This run uses the IHP SG13G2 PDK with a modified .lib file. The gates' delay, capacitance and power values were changed, so the results differ from those of the original IHP SG13G2. The other PDK files (.lef, .gds, wire RC) are unchanged.

**config.mk**
```make
export PLATFORM = ihp-sg13g2
export DESIGN_NAME = mult32x32_seq
export DESIGN_NICKNAME = d
export VERILOG_FILES = /design/src/rtl/mult32x32_seq.sv
export SDC_FILE = /design/constraint.sdc
export NUM_CORES = 1
export LEC_CHECK = 0
export BUFFER_PORTS_ARGS = -buffer_cell sg13g2_buf_2
export CORE_MARGIN = 20
export CORE_UTILIZATION = 40
export DETAILED_ROUTE_END_ITERATION = 8
export GPL_ROUTABILITY_DRIVEN = 0
export LIB_FILES = /design/modified/sg13g2_stdcell_typ_1p20V_25C.lib
export PLACE_DENSITY = 0.71
export SKIP_LAST_GASP = 1
export SYNTH_ARGS = -nofsm -noshare
export SYNTH_HDL_FRONTEND = slang
export SYNTH_SLANG_ARGS = --single-unit
```
**constraint.sdc**
```tcl
create_clock -name clk -period 1.8 [get_ports clk]
set_input_delay 0.09 -clock clk [delete_from_list [all_inputs] [get_ports clk]]
set_output_delay 0.09 -clock clk [all_outputs]
set_load 0.02 [all_outputs]
```
**src/rtl/mult32x32_seq.sv**
```systemverilog
// Operand FIFO, job sequencer and result-holding stage in front of a 32x32 iterative multiplier.
// Define MULT_SEQ_SIGNED_EN for two's-complement operands (sign-magnitude around an unsigned multiplier).
module mult32x32_seq #(
   parameter int DEPTH = 4
) (
   input  logic                       clk,
   input  logic                       reset,
   input  logic                       in_valid,
   output logic                       in_ready,
   input  logic [31:0]                in_a,
   input  logic [31:0]                in_b,
   output logic                       out_valid,
   input  logic                       out_ready,
   output logic [63:0]                out_product,
   output logic                       mult_start,
   output logic [31:0]                mult_a,
   output logic [31:0]                mult_b,
   input  logic                       mult_busy,
   input  logic [63:0]                mult_product,
   output logic [$clog2(DEPTH):0]     fifo_count
);

   localparam int PTR_W = $clog2(DEPTH);
   localparam int CNT_W = PTR_W + 1;

   typedef enum logic [1:0] {
      ST_IDLE  = 2'd0,
      ST_ISSUE = 2'd1,
      ST_WAIT  = 2'd2,
      ST_HOLD  = 2'd3
   } state_t;

   state_t             state_q, state_d;
   logic [63:0]        mem_q [DEPTH];
   logic [63:0]        mem_d [DEPTH];
   logic [PTR_W-1:0]   wr_ptr_q, wr_ptr_d;
   logic [PTR_W-1:0]   rd_ptr_q, rd_ptr_d;
   logic [CNT_W-1:0]   count_q, count_d;
   logic               in_ready_q, in_ready_d;
   logic [31:0]        op_a_q, op_a_d;
   logic [31:0]        op_b_q, op_b_d;
   logic               mult_start_q, mult_start_d;
   logic               out_valid_q, out_valid_d;
   logic [63:0]        product_q, product_d;
   logic               push_s;
   logic               pop_s;
   logic [63:0]        head_s;
`ifdef MULT_SEQ_SIGNED_EN
   logic               sign_q, sign_d;

   function automatic logic [31:0] magnitude32(input logic [31:0] v);
      return v[31] ? (~v + 32'd1) : v;
   endfunction

   function automatic logic [63:0] negate64(input logic [63:0] v);
      return ~v + 64'd1;
   endfunction
`endif

   assign in_ready    = in_ready_q;
   assign out_valid   = out_valid_q;
   assign out_product = product_q;
   assign mult_start  = mult_start_q;
   assign mult_a      = op_a_q;
   assign mult_b      = op_b_q;
   assign fifo_count  = count_q;

   assign push_s = in_valid & in_ready_q;
   assign head_s = mem_q[rd_ptr_q];

   // Sequencer: next state, pop decision, operand load and result capture.
   always_comb begin
      state_d     = state_q;
      pop_s       = 1'b0;
      out_valid_d = out_valid_q;
      product_d   = product_q;
      op_a_d      = op_a_q;
      op_b_d      = op_b_q;
`ifdef MULT_SEQ_SIGNED_EN
      sign_d      = sign_q;
`endif
      case (state_q)
         ST_IDLE: begin
            if (count_q != CNT_W'(0)) begin
               pop_s   = 1'b1;
               state_d = ST_ISSUE;
            end else begin
               state_d = ST_IDLE;
            end
         end
         ST_ISSUE: begin
            state_d = ST_WAIT;
         end
         ST_WAIT: begin
            if (!mult_busy) begin
`ifdef MULT_SEQ_SIGNED_EN
               product_d = sign_q ? negate64(mult_product) : mult_product;
`else
               product_d = mult_product;
`endif
               out_valid_d = 1'b1;
               state_d     = ST_HOLD;
            end else begin
               state_d = ST_WAIT;
            end
         end
         ST_HOLD: begin
            if (out_ready) begin
               out_valid_d = 1'b0;
               if (count_q != CNT_W'(0)) begin
                  pop_s   = 1'b1;
                  state_d = ST_ISSUE;
               end else begin
                  state_d = ST_IDLE;
               end
            end else begin
               state_d = ST_HOLD;
            end
         end
         default: begin
            state_d     = ST_IDLE;
            out_valid_d = 1'b0;
         end
      endcase

      if (pop_s) begin
`ifdef MULT_SEQ_SIGNED_EN
         op_a_d = magnitude32(head_s[63:32]);
         op_b_d = magnitude32(head_s[31:0]);
         sign_d = head_s[63] ^ head_s[31];
`else
         op_a_d = head_s[63:32];
         op_b_d = head_s[31:0];
`endif
      end else begin
         op_a_d = op_a_q;
         op_b_d = op_b_q;
      end

      mult_start_d = (state_d == ST_ISSUE);
   end

   // FIFO storage, pointers and occupancy; a full FIFO refuses pushes even while popping.
   always_comb begin
      mem_d    = mem_q;
      wr_ptr_d = wr_ptr_q;
      rd_ptr_d = rd_ptr_q;
      count_d  = count_q;
      if (push_s) begin
         mem_d[wr_ptr_q] = {in_a, in_b};
         wr_ptr_d        = wr_ptr_q + PTR_W'(1);
      end else begin
         wr_ptr_d = wr_ptr_q;
      end
      if (pop_s) begin
         rd_ptr_d = rd_ptr_q + PTR_W'(1);
      end else begin
         rd_ptr_d = rd_ptr_q;
      end
      case ({push_s, pop_s})
         2'b10:   count_d = count_q + CNT_W'(1);
         2'b01:   count_d = count_q - CNT_W'(1);
         default: count_d = count_q;
      endcase
      in_ready_d = (count_d != CNT_W'(DEPTH));
   end

   // State register; reset discards the queue and any in-flight job.
   always_ff @(posedge clk or negedge reset) begin
      if (!reset) begin
         state_q      <= ST_IDLE;
         wr_ptr_q     <= '0;
         rd_ptr_q     <= '0;
         count_q      <= '0;
         in_ready_q   <= 1'b0;
         op_a_q       <= 32'd0;
         op_b_q       <= 32'd0;
         mult_start_q <= 1'b0;
         out_valid_q  <= 1'b0;
         product_q    <= 64'd0;
`ifdef MULT_SEQ_SIGNED_EN
         sign_q       <= 1'b0;
`endif
         for (int i = 0; i < DEPTH; i++) begin
            mem_q[i] <= 64'd0;
         end
      end else begin
         state_q      <= state_d;
         wr_ptr_q     <= wr_ptr_d;
         rd_ptr_q     <= rd_ptr_d;
         count_q      <= count_d;
         in_ready_q   <= in_ready_d;
         op_a_q       <= op_a_d;
         op_b_q       <= op_b_d;
         mult_start_q <= mult_start_d;
         out_valid_q  <= out_valid_d;
         product_q    <= product_d;
`ifdef MULT_SEQ_SIGNED_EN
         sign_q       <= sign_d;
`endif
         for (int i = 0; i < DEPTH; i++) begin
            mem_q[i] <= mem_d[i];
         end
      end
   end

endmodule

```
**ihp-sg13g2_excerpts/config.mk**
```make
# From ihp-sg13g2/config.mk (excerpt)
# The design's config.mk overrides what is set with ?=.
export DONT_USE_CELLS += \
sg13g2_lgcp_1 \
sg13g2_sighold \
sg13g2_slgcp_1 \
sg13g2_dfrbp_2
export IO_PLACER_V ?= Metal2
export IO_PLACER_H ?= Metal3
export CORE_MARGIN ?= 17.5
export PLACE_DENSITY ?= 0.65
export MIN_ROUTING_LAYER    ?= Metal2
export MAX_ROUTING_LAYER    ?= Metal5
```
**ihp-sg13g2_excerpts/tech.lef**
```lef
# From ihp-sg13g2/lef/sg13g2_tech.lef (excerpt)
LAYER Metal1
  TYPE ROUTING ;
  DIRECTION HORIZONTAL ;
  PITCH 0.42 ;
  WIDTH 0.16 ;
END Metal1
LAYER Metal2
  TYPE ROUTING ;
  DIRECTION VERTICAL ;
  PITCH 0.48 ;
  WIDTH 0.20 ;
END Metal2
LAYER Metal3
  TYPE ROUTING ;
  DIRECTION HORIZONTAL ;
  PITCH 0.42 ;
  WIDTH 0.20 ;
END Metal3
LAYER Metal4
  TYPE ROUTING ;
  DIRECTION VERTICAL ;
  PITCH 0.48 ;
  WIDTH 0.20 ;
END Metal4
LAYER Metal5
  TYPE ROUTING ;
  DIRECTION HORIZONTAL ;
  PITCH 0.42 ;
  WIDTH 0.20 ;
END Metal5
# From ihp-sg13g2/lef/sg13g2_stdcell.lef (excerpt)
SITE CoreSite
  CLASS CORE ;
  SIZE 0.48 BY 3.78 ;
END CoreSite
```
**ihp-sg13g2_excerpts/setRC.tcl**
```tcl
# From ihp-sg13g2/setRC.tcl (excerpt)
# kohm/um and pF/um, for estimates until the routed wires are extracted.
set_layer_rc -layer Metal2 -resistance 2.53519E-03 -capacitance 1.69121E-04
set_layer_rc -layer Metal3 -resistance 1.54329E-03 -capacitance 1.82832E-04
set_layer_rc -layer Metal4 -resistance 6.31424E-04 -capacitance 1.66454E-04
set_layer_rc -layer Metal5 -resistance 6.84051E-04 -capacitance 8.57431E-05
set_wire_rc -signal -resistance 2.07259E-03 -capacitance 1.73072E-04
set_wire_rc -clock -resistance 2.48603E-03 -capacitance 1.44812E-04
```
**ihp-sg13g2_excerpts/modified/cells.lib**
```liberty
/* modified .lib: these are not the original PDK's values */
/* Excerpt of the modified library that the flow read. It holds, for a selection of cell families,
   the type with the most total area after synthesis. Some cells of the worst setup path after
   layout are included. Some of that path's arcs have their delay table, with only the index points
   near the path's slews and loads. Of an arc's conditions, only those that set its delay on the
   path are kept. Further tables are examples, with their first few index points only. Other cells,
   attributes and tables are omitted. */
/* /design/modified/sg13g2_stdcell_typ_1p20V_25C.lib (modified) */
library (sg13g2_stdcell_typ_1p20V_25C) {
  delay_model : table_lookup;
  capacitive_load_unit (1,pf);
  leakage_power_unit : "1pW";
  time_unit : "1ns";
  voltage_unit : "1V";
  nom_voltage : 1.2;
  power_lut_template (POWER_7x7ds1) {
    variable_1 : input_transition_time;
    variable_2 : total_output_net_capacitance;
  }
  lu_table_template (TIMING_DELAY_7x7ds1) {
    variable_1 : input_net_transition;
    variable_2 : total_output_net_capacitance;
  }
  power_lut_template (passive_POWER_7x1ds1) {
    variable_1 : input_transition_time;
  }
  cell (sg13g2_a21oi_1) {
    area : 9.072;
    cell_leakage_power : 62.9624;
    pin (Y) {
      direction : "output";
      function : "!((A1*A2)+B1)";
      timing () {
        related_pin : "A1";
        timing_sense : negative_unate;
        timing_type : combinational;
        cell_rise (TIMING_DELAY_7x7ds1) {
          index_1 ("0.0186, 0.0966");
          index_2 ("0.001, 0.0234");
          values ( \
            "0.0501939, 0.191212", \
            "0.0777331, 0.225943" \
          );
        }
      }
    }
    pin (A1) {
      direction : "input";
      capacitance : 0.00298378;
    }
    pin (A2) {
      direction : "input";
      capacitance : 0.003019;
    }
    pin (B1) {
      direction : "input";
      capacitance : 0.00284951;
    }
  }
  cell (sg13g2_and3_1) {
    area : 12.7008;
    cell_leakage_power : 83.5973;
    pin (X) {
      direction : "output";
      function : "(A*B*C)";
      timing () {
        related_pin : "A";
        timing_sense : positive_unate;
        timing_type : combinational;
        cell_rise (TIMING_DELAY_7x7ds1) {
          index_1 ("0.0186, 0.0966");
          index_2 ("0.001, 0.0234");
          values ( \
            "0.0970924, 0.178749", \
            "0.131436, 0.213643" \
          );
        }
      }
    }
    pin (A) {
      direction : "input";
      capacitance : 0.00220608;
    }
    pin (B) {
      direction : "input";
      capacitance : 0.00218754;
    }
    pin (C) {
      direction : "input";
      capacitance : 0.00219456;
    }
  }
  cell (sg13g2_buf_1) {
    area : 7.2576;
    pin (X) {
      direction : "output";
      function : "A";
      timing () {
        related_pin : "A";
        timing_sense : positive_unate;
        timing_type : combinational;
        cell_fall (TIMING_DELAY_7x7ds1) {
          index_1 ("0.0186, 0.0966, 0.174");
          index_2 ("0.0234, 0.039, 0.0648");
          values ( \
            "0.141337, 0.187034, 0.26222", \
            "0.186198, 0.231981, 0.307228", \
            "0.214138, 0.260064, 0.335511" \
          );
        }
      }
    }
    pin (A) {
      direction : "input";
      capacitance : 0.00162964;
    }
  }
  cell (sg13g2_buf_8) {
    area : 23.5872;
    cell_leakage_power : 505.664;
    pin (X) {
      direction : "output";
      function : "A";
      internal_power () {
        related_pin : "A";
        rise_power (POWER_7x7ds1) {
          index_1 ("0.0186, 0.0966, 0.174");
          index_2 ("0.001, 0.1872, 0.312");
          values ( \
            "0.0583115, 0.0649805, 0.0653178", \
            "0.0571628, 0.0617775, 0.0633732", \
            "0.0578806, 0.0608117, 0.061176" \
          );
        }
      }
    }
    pin (A) {
      direction : "input";
      capacitance : 0.00616736;
    }
  }
  cell (sg13g2_dfrbpq_1) {
    area : 48.9888;
    cell_leakage_power : 275.679;
    pin (Q) {
      direction : "output";
      function : "IQ";
      timing () {
        related_pin : "CLK";
        timing_sense : non_unate;
        timing_type : rising_edge;
        cell_rise (TIMING_DELAY_7x7ds1) {
          index_1 ("0.0186, 0.0966, 0.174");
          index_2 ("0.001, 0.0234");
          values ( \
            "0.214147, 0.303532", \
            "0.26562, 0.355792", \
            "0.300786, 0.390793" \
          );
        }
      }
    }
    pin (CLK) {
      direction : "input";
      capacitance : 0.00218805;
      internal_power () {
        rise_power (passive_POWER_7x1ds1) {
          index_1 ("0.0186, 0.0966");
          values ( \
            "0.0157969, 0.0152445" \
          );
        }
      }
    }
    pin (D) {
      direction : "input";
      capacitance : 0.0011215;
    }
    pin (RESET_B) {
      direction : "input";
      capacitance : 0.00401846;
    }
    ff (IQ,IQN) {
      clear : "RESET_B'";
      clocked_on : "CLK";
      next_state : "D";
    }
  }
  cell (sg13g2_inv_1) {
    area : 5.4432;
    cell_leakage_power : 43.4722;
    pin (Y) {
      direction : "output";
      function : "!(A)";
      timing () {
        related_pin : "A";
        timing_sense : negative_unate;
        timing_type : combinational;
        cell_rise (TIMING_DELAY_7x7ds1) {
          index_1 ("0.0186, 0.0966, 0.174");
          index_2 ("0.001, 0.0234, 0.039");
          values ( \
            "0.0331092, 0.136684, 0.206301", \
            "0.0641318, 0.20508, 0.277471", \
            "0.0796295, 0.259258, 0.340092" \
          );
        }
      }
    }
    pin (A) {
      direction : "input";
      capacitance : 0.00206456;
    }
  }
  cell (sg13g2_mux2_1) {
    area : 18.144;
    cell_leakage_power : 248.802;
    pin (X) {
      direction : "output";
      function : "(!S*A0)+(S*A1)";
      timing () {
        related_pin : "S";
        timing_sense : negative_unate;
        timing_type : combinational;
        when : "(A0 * !A1)";
        cell_rise (TIMING_DELAY_7x7ds1) {
          index_1 ("0.174, 0.3294");
          index_2 ("0.001, 0.0234, 0.039");
          values ( \
            "0.283187, 0.398951, 0.471793", \
            "0.332277, 0.448148, 0.521093" \
          );
        }
      }
      internal_power () {
        related_pin : "S";
        rise_power (POWER_7x7ds1) {
          index_1 ("0.0186, 0.0966, 0.174");
          index_2 ("0.001, 0.0234");
          values ( \
            "0.00925831, 0.00964652", \
            "0.00916514, 0.00953366", \
            "0.00913331, 0.00942962" \
          );
        }
      }
    }
    pin (A0) {
      direction : "input";
      capacitance : 0.00211322;
    }
    pin (A1) {
      direction : "input";
      capacitance : 0.0021923;
    }
    pin (S) {
      direction : "input";
      capacitance : 0.00383824;
    }
  }
  cell (sg13g2_nand2_1) {
    area : 7.2576;
    cell_leakage_power : 43.8726;
    pin (Y) {
      direction : "output";
      function : "!(A*B)";
    }
    pin (A) {
      direction : "input";
      capacitance : 0.00213559;
    }
    pin (B) {
      direction : "input";
      capacitance : 0.00220381;
    }
  }
  cell (sg13g2_nand3_1) {
    area : 9.072;
    pin (Y) {
      direction : "output";
      function : "!(A*B*C)";
      timing () {
        related_pin : "C";
        timing_sense : negative_unate;
        timing_type : combinational;
        cell_fall (TIMING_DELAY_7x7ds1) {
          index_1 ("0.0186, 0.0966");
          index_2 ("0.001, 0.0234, 0.039");
          values ( \
            "0.0834406, 0.281069, 0.416747", \
            "0.121024, 0.326694, 0.463099" \
          );
        }
      }
    }
    pin (A) {
      direction : "input";
      capacitance : 0.00213103;
    }
    pin (B) {
      direction : "input";
      capacitance : 0.00222702;
    }
    pin (C) {
      direction : "input";
      capacitance : 0.00220459;
    }
  }
  cell (sg13g2_nor2b_1) {
    area : 9.072;
    cell_leakage_power : 122.443;
    pin (Y) {
      direction : "output";
      function : "!(A+!B_N)";
      timing () {
        related_pin : "A";
        timing_sense : negative_unate;
        timing_type : combinational;
        cell_rise (TIMING_DELAY_7x7ds1) {
          index_1 ("0.0186, 0.0966, 0.174");
          index_2 ("0.001, 0.0234");
          values ( \
            "0.0402671, 0.19162", \
            "0.0664097, 0.23183", \
            "0.0805026, 0.269954" \
          );
        }
      }
    }
    pin (A) {
      direction : "input";
      capacitance : 0.00263113;
    }
    pin (B_N) {
      direction : "input";
      capacitance : 0.00203934;
    }
  }
  cell (sg13g2_o21ai_1) {
    area : 9.072;
    cell_leakage_power : 89.9144;
    pin (Y) {
      direction : "output";
      function : "!((A1+A2)*B1)";
      timing () {
        related_pin : "A1";
        timing_sense : negative_unate;
        timing_type : combinational;
        cell_rise (TIMING_DELAY_7x7ds1) {
          index_1 ("0.0186, 0.0966, 0.174");
          index_2 ("0.001, 0.0234");
          values ( \
            "0.0915729, 0.306369", \
            "0.130627, 0.350764", \
            "0.156021, 0.388758" \
          );
        }
      }
    }
    pin (A1) {
      direction : "input";
      capacitance : 0.00323669;
    }
    pin (A2) {
      direction : "input";
      capacitance : 0.00320698;
    }
    pin (B1) {
      direction : "input";
      capacitance : 0.00308124;
    }
  }
  cell (sg13g2_or2_1) {
    area : 9.072;
    cell_leakage_power : 96.5118;
    pin (X) {
      direction : "output";
      function : "(A+B)";
      timing () {
        related_pin : "B";
        timing_sense : positive_unate;
        timing_type : combinational;
        cell_fall (TIMING_DELAY_7x7ds1) {
          index_1 ("0.0966, 0.174");
          index_2 ("0.0234, 0.039, 0.0648");
          values ( \
            "0.211164, 0.252772, 0.319358", \
            "0.238975, 0.280851, 0.347803" \
          );
        }
      }
    }
    pin (A) {
      direction : "input";
      capacitance : 0.00207375;
    }
    pin (B) {
      direction : "input";
      capacitance : 0.00192958;
    }
  }
  cell (sg13g2_xnor2_1) {
    area : 14.5152;
    cell_leakage_power : 148.023;
    pin (Y) {
      direction : "output";
      function : "!(A^B)";
      timing () {
        related_pin : "A";
        timing_sense : non_unate;
        timing_type : combinational;
        cell_rise (TIMING_DELAY_7x7ds1) {
          index_1 ("0.0186, 0.0966");
          index_2 ("0.001, 0.0234");
          values ( \
            "0.0875777, 0.300128", \
            "0.13192, 0.351919" \
          );
        }
      }
    }
    pin (A) {
      direction : "input";
      capacitance : 0.00416012;
    }
    pin (B) {
      direction : "input";
      capacitance : 0.00376535;
    }
  }
}
```
# results with the modified .lib
Cells and area after synthesis, for the excerpt's cell types
- instances and area (cell type ; count ; area (sq um)):
    dfrbpq_1 ; 396 ; 19399.6
    mux2_1 ; 385 ; 6985.4
    buf_8 ; 35 ; 825.6
    xnor2_1 ; 4 ; 58.1
    a21oi_1 ; 6 ; 54.4
    nor2b_1 ; 5 ; 45.4
    nand2_1 ; 4 ; 29.0
    nand3_1 ; 3 ; 27.2
    o21ai_1 ; 3 ; 27.2
    and3_1 ; 2 ; 25.4
    buf_1 ; 3 ; 21.8
    inv_1 ; 4 ; 21.8
    or2_1 ; 2 ; 18.1
    types not in the excerpt (13) ; 110 ; 3059.1
    all cells ; 962 ; 30598.0

Slew, load and delay along the final worst setup path
Extracted parasitics: loads include the wires, and delays are computed at the effective capacitance, not at the whole load.
- kind: register to register
- clock arrival at the launching flip-flop: 0.4344 ns
- arc by arc (cell type ; pins ; transitions ; input wire delay (ns) ; input slew (ns) ; fanout ; load (pF) ; cell delay (ns)):
    dfrbpq_1 ; CLK to Q ; rise to rise ; 0.0000 ; 0.0333 ; 3 ; 0.0127 ; 0.2707
    nand3_1 ; C to Y ; rise to fall ; 0.0001 ; 0.0829 ; 3 ; 0.0098 ; 0.1941
    or2_1 ; B to X ; fall to fall ; 0.0001 ; 0.1613 ; 5 ; 0.0252 ; 0.2390
    buf_2 ; A to X ; fall to fall ; 0.0002 ; 0.1059 ; 8 ; 0.0540 ; 0.2233
    buf_1 ; A to X ; fall to fall ; 0.0022 ; 0.1208 ; 6 ; 0.0447 ; 0.2567
    mux2_1 ; S to X ; fall to rise ; 0.0012 ; 0.1880 ; 1 ; 0.0032 ; 0.2992
- arrival: 1.9214 ns
- data required time: 2.0649 ns
- setup slack: 0.1435 ns

# results with the modified .lib
==> impl_metrics.yaml <==
floorplan:
  die_x_um: 316.6
  start_util_pct: 40.73
  nWellTaps: 0
  num_io_pins: 267
  die_h_um: 316.6
  dieArea_um2: 100200
  rows: 72
  core_area_um2: 75120
setup_path:
  critPathArrivalTime_ns: 1.92
  start_kind: "flop"
  r2r_cells: 5
  crit_fanout: 8
  endpoint_kind: "flop"
  worst_ep_required_time_ns: 2.06
  regToRegSetupSlack_ns: 0.14
  critical_path_class: "flop to flop"
grt:
  grt_pass1_wl_um: 88110
  grt_max_degree: 9
  grt_pass1_vias: 11270
  grt_util_all_layers_pct: 7.638
  antenna_found_initial: 0
  grt-ovfl-total: 0
drt:
  routed-via-count: 9878
  wl_um: 59130
  drt-pass1-iter-count: 4
  drc_errors: 0
  post_drt_wl_per_cell_um: 37.93
  first_iter_violations: 339
  final_antenna_net_count: 0
  routed_via_density: 6.336
  dr_wl_metal3_um: 26930
  dr_wl_metal4_um: 237
  metal2Wirelength_um: 31960
sta:
  post-route-min-period_ns: 1.657
  maxSlewViolCount: 0
  fin_tns_setup_ns: 0
  setup_viol: 0
  relSlewSlack_pct: 85.64
  worst_slack_ns: 0.1435
  rsz0062_at_grt: "no"
  drv_fanout: 0
  fin_skew_ns: 0.01456
  hold_viol: 0
  min_period_over_period_pct: 92.03
  worst_pin_slew_ns: 0.3601
  max_freq_mhz: 603.7
finish:
  layout_commonest_cell: "dfrbpq_1"
  post-route-util_pct: 50.94
  seqCellArea_um2: 19400
  multi_input_area_um2: 9918
  area_growth_pct: 25.05
  fillCellCount: 3748
  final_cell_mix: "dfrbpq_1, mux2_1, buf_2"
  final_nets: 1687
  design_area_um2: 38260
  drive_gt1_share_pct: 26.17
  diodes: 0
synth:
  yosys.area.top_type_share_pct: 63.40
  ys_top_cells_by_area: "dfrbpq_1, mux2_1, mux4_1"
  ys_ff_latch: 396
  yosysTopAreaCell: "dfrbpq_1"
  synthCells: 962
  yosysWarnings: 1
  synthesis.nets: 1095
  avgSynthCellArea_um2: 31.81
  synth_area_um2: 30600
  seq_area_frac_synth_pct: 63.40
  ys_types: 26
worst_hold_path:
  hold_depth: 3
  hold_class: "primary input to flop"
run_status:
  status: "completed"
power_and_ir_drop:
  leakage_nw: 2262
  power.density_nw_per_um2: 1260
  fin_total_pwr_mw: 48.21
  vdd_drop_max_v: 0.02011
clock_network:
  cts_root_buffer: "buf_8"
  clk_pin_slew_worst_paths_ns: 0.03
  cts_sinks: 396
  numCtsBuffers: 59
  cts_tree: "built"
  h-tree-depth: 3
  cts_buffer_depth: 3
  clock_latency_ns: 0.43
placement:
  dpl_worst_slack_ns: 0.04384
  dp_hpwl_um: 43440
  placed_area_um2: 33290
  io_buffers: 266
flow_run:
  maxCapViolCount: 0
## cells by family after synthesis
logic type	after synthesis	share of synthesized area, %
multiplexers	449	30.80
buffers and inverters	69	4.210
flip-flops	396	63.40
XOR/XNOR	6	0.2846
AND/OR/NAND/NOR	30	0.8954
AO/OA/AOI/OAI	12	0.4092
## synthesized netlist by cell type
cell type  number
nor4_1          1
xnor2_1         4
buf_16          3
nor3_1          5
inv_1           4
and3_1          2
buf_2          12
a21oi_2         1
buf_4          12
or2_1           2
a221oi_1        2
mux2_1        385
dfrbpq_1      396
nor2b_1         5
nand2b_1        2
a21oi_1         6
xor2_1          2
nand2_1         4
and4_1          1
buf_8          35
mux4_1         64
nand3_1         3
buf_1           3
o21ai_1         3
nand2_2         1
nor2_1          4
## sequential cells by signal (all words and copies together) (netlist names)
| signal | flops |
|---|---|
| in_ready | 1 |
| wr_ptr_q | 2 |
| mult_a | 32 |
| mult_b | 32 |
| mem_q | 256 |
| rd_ptr_q | 2 |
| out_product | 64 |
| mult_start | 1 |
| state_q | 2 |
| out_valid | 1 |
| fifo_count | 3 |
## power by group
part	internal [mW]	switching, mW	total (mW)
combinational	7.38	3.83	11.2
sequential	25.9	1.35	27.2
clock	7.64	2.13	9.78
total	40.9	7.32	48.2
## metrics by stage
stage,std cells,hold slack [ns]
floorplan,962,0.2229
global placement,1361,0.3746
detailed placement,1361,0.3776
CTS,1558,0.03856
global route,1559,0.03198
finish,1559,0.03090
## layer usage
metal / GRT usage [%] / part of all wire, %
Metal4: 0 / 0.40
Metal3: 12.61 / 46
Metal2: 18.50 / 54
Metal5: 0 / 0
## final timing paths
path	start	endpoint
setup / recovery	in_ready$_DFF_PN0_	mem_q[53]$_DFFE_PN0P_
hold / removal	in_valid	wr_ptr_q[0]$_DFFE_PN0P_
setup reg to reg	in_ready$_DFF_PN0_	mem_q[53]$_DFFE_PN0P_
hold reg to reg	wr_ptr_q[1]$_DFFE_PN0P_	wr_ptr_q[1]$_DFFE_PN0P_
max in group asynchronous	reset	mem_q[219]$_DFFE_PN0P_
min in group asynchronous	reset	mem_q[42]$_DFFE_PN0P_
## what timing repair did
action / 4_1_cts / 5_1_grt
endpoints found under the setup margin: 0 / 144
setup buffers: 0 / 1
gates resized for setup: 0 / 21
hold buffers: 131 / 0
endpoints found under the hold margin: 319 / 0
## critical path, stage by stage (launching register included)
cell	delay, ns
dfrbpq_1	0.27
nand3_1	0.19
or2_1	0.24
buf_2	0.22
buf_1	0.26
mux2_1	0.30
## cell type report
cell class                      instances  area share, %
Timing Repair Buffer                  596          16.09
Clock buffer                           65          7.194
Multi-Input combinational cell        497          25.92
Inverter                                4        0.05690
Clock inverter                          1        0.02845
Sequential cell                       396          50.71
Note: power is estimated with default switching activity, not from simulation.
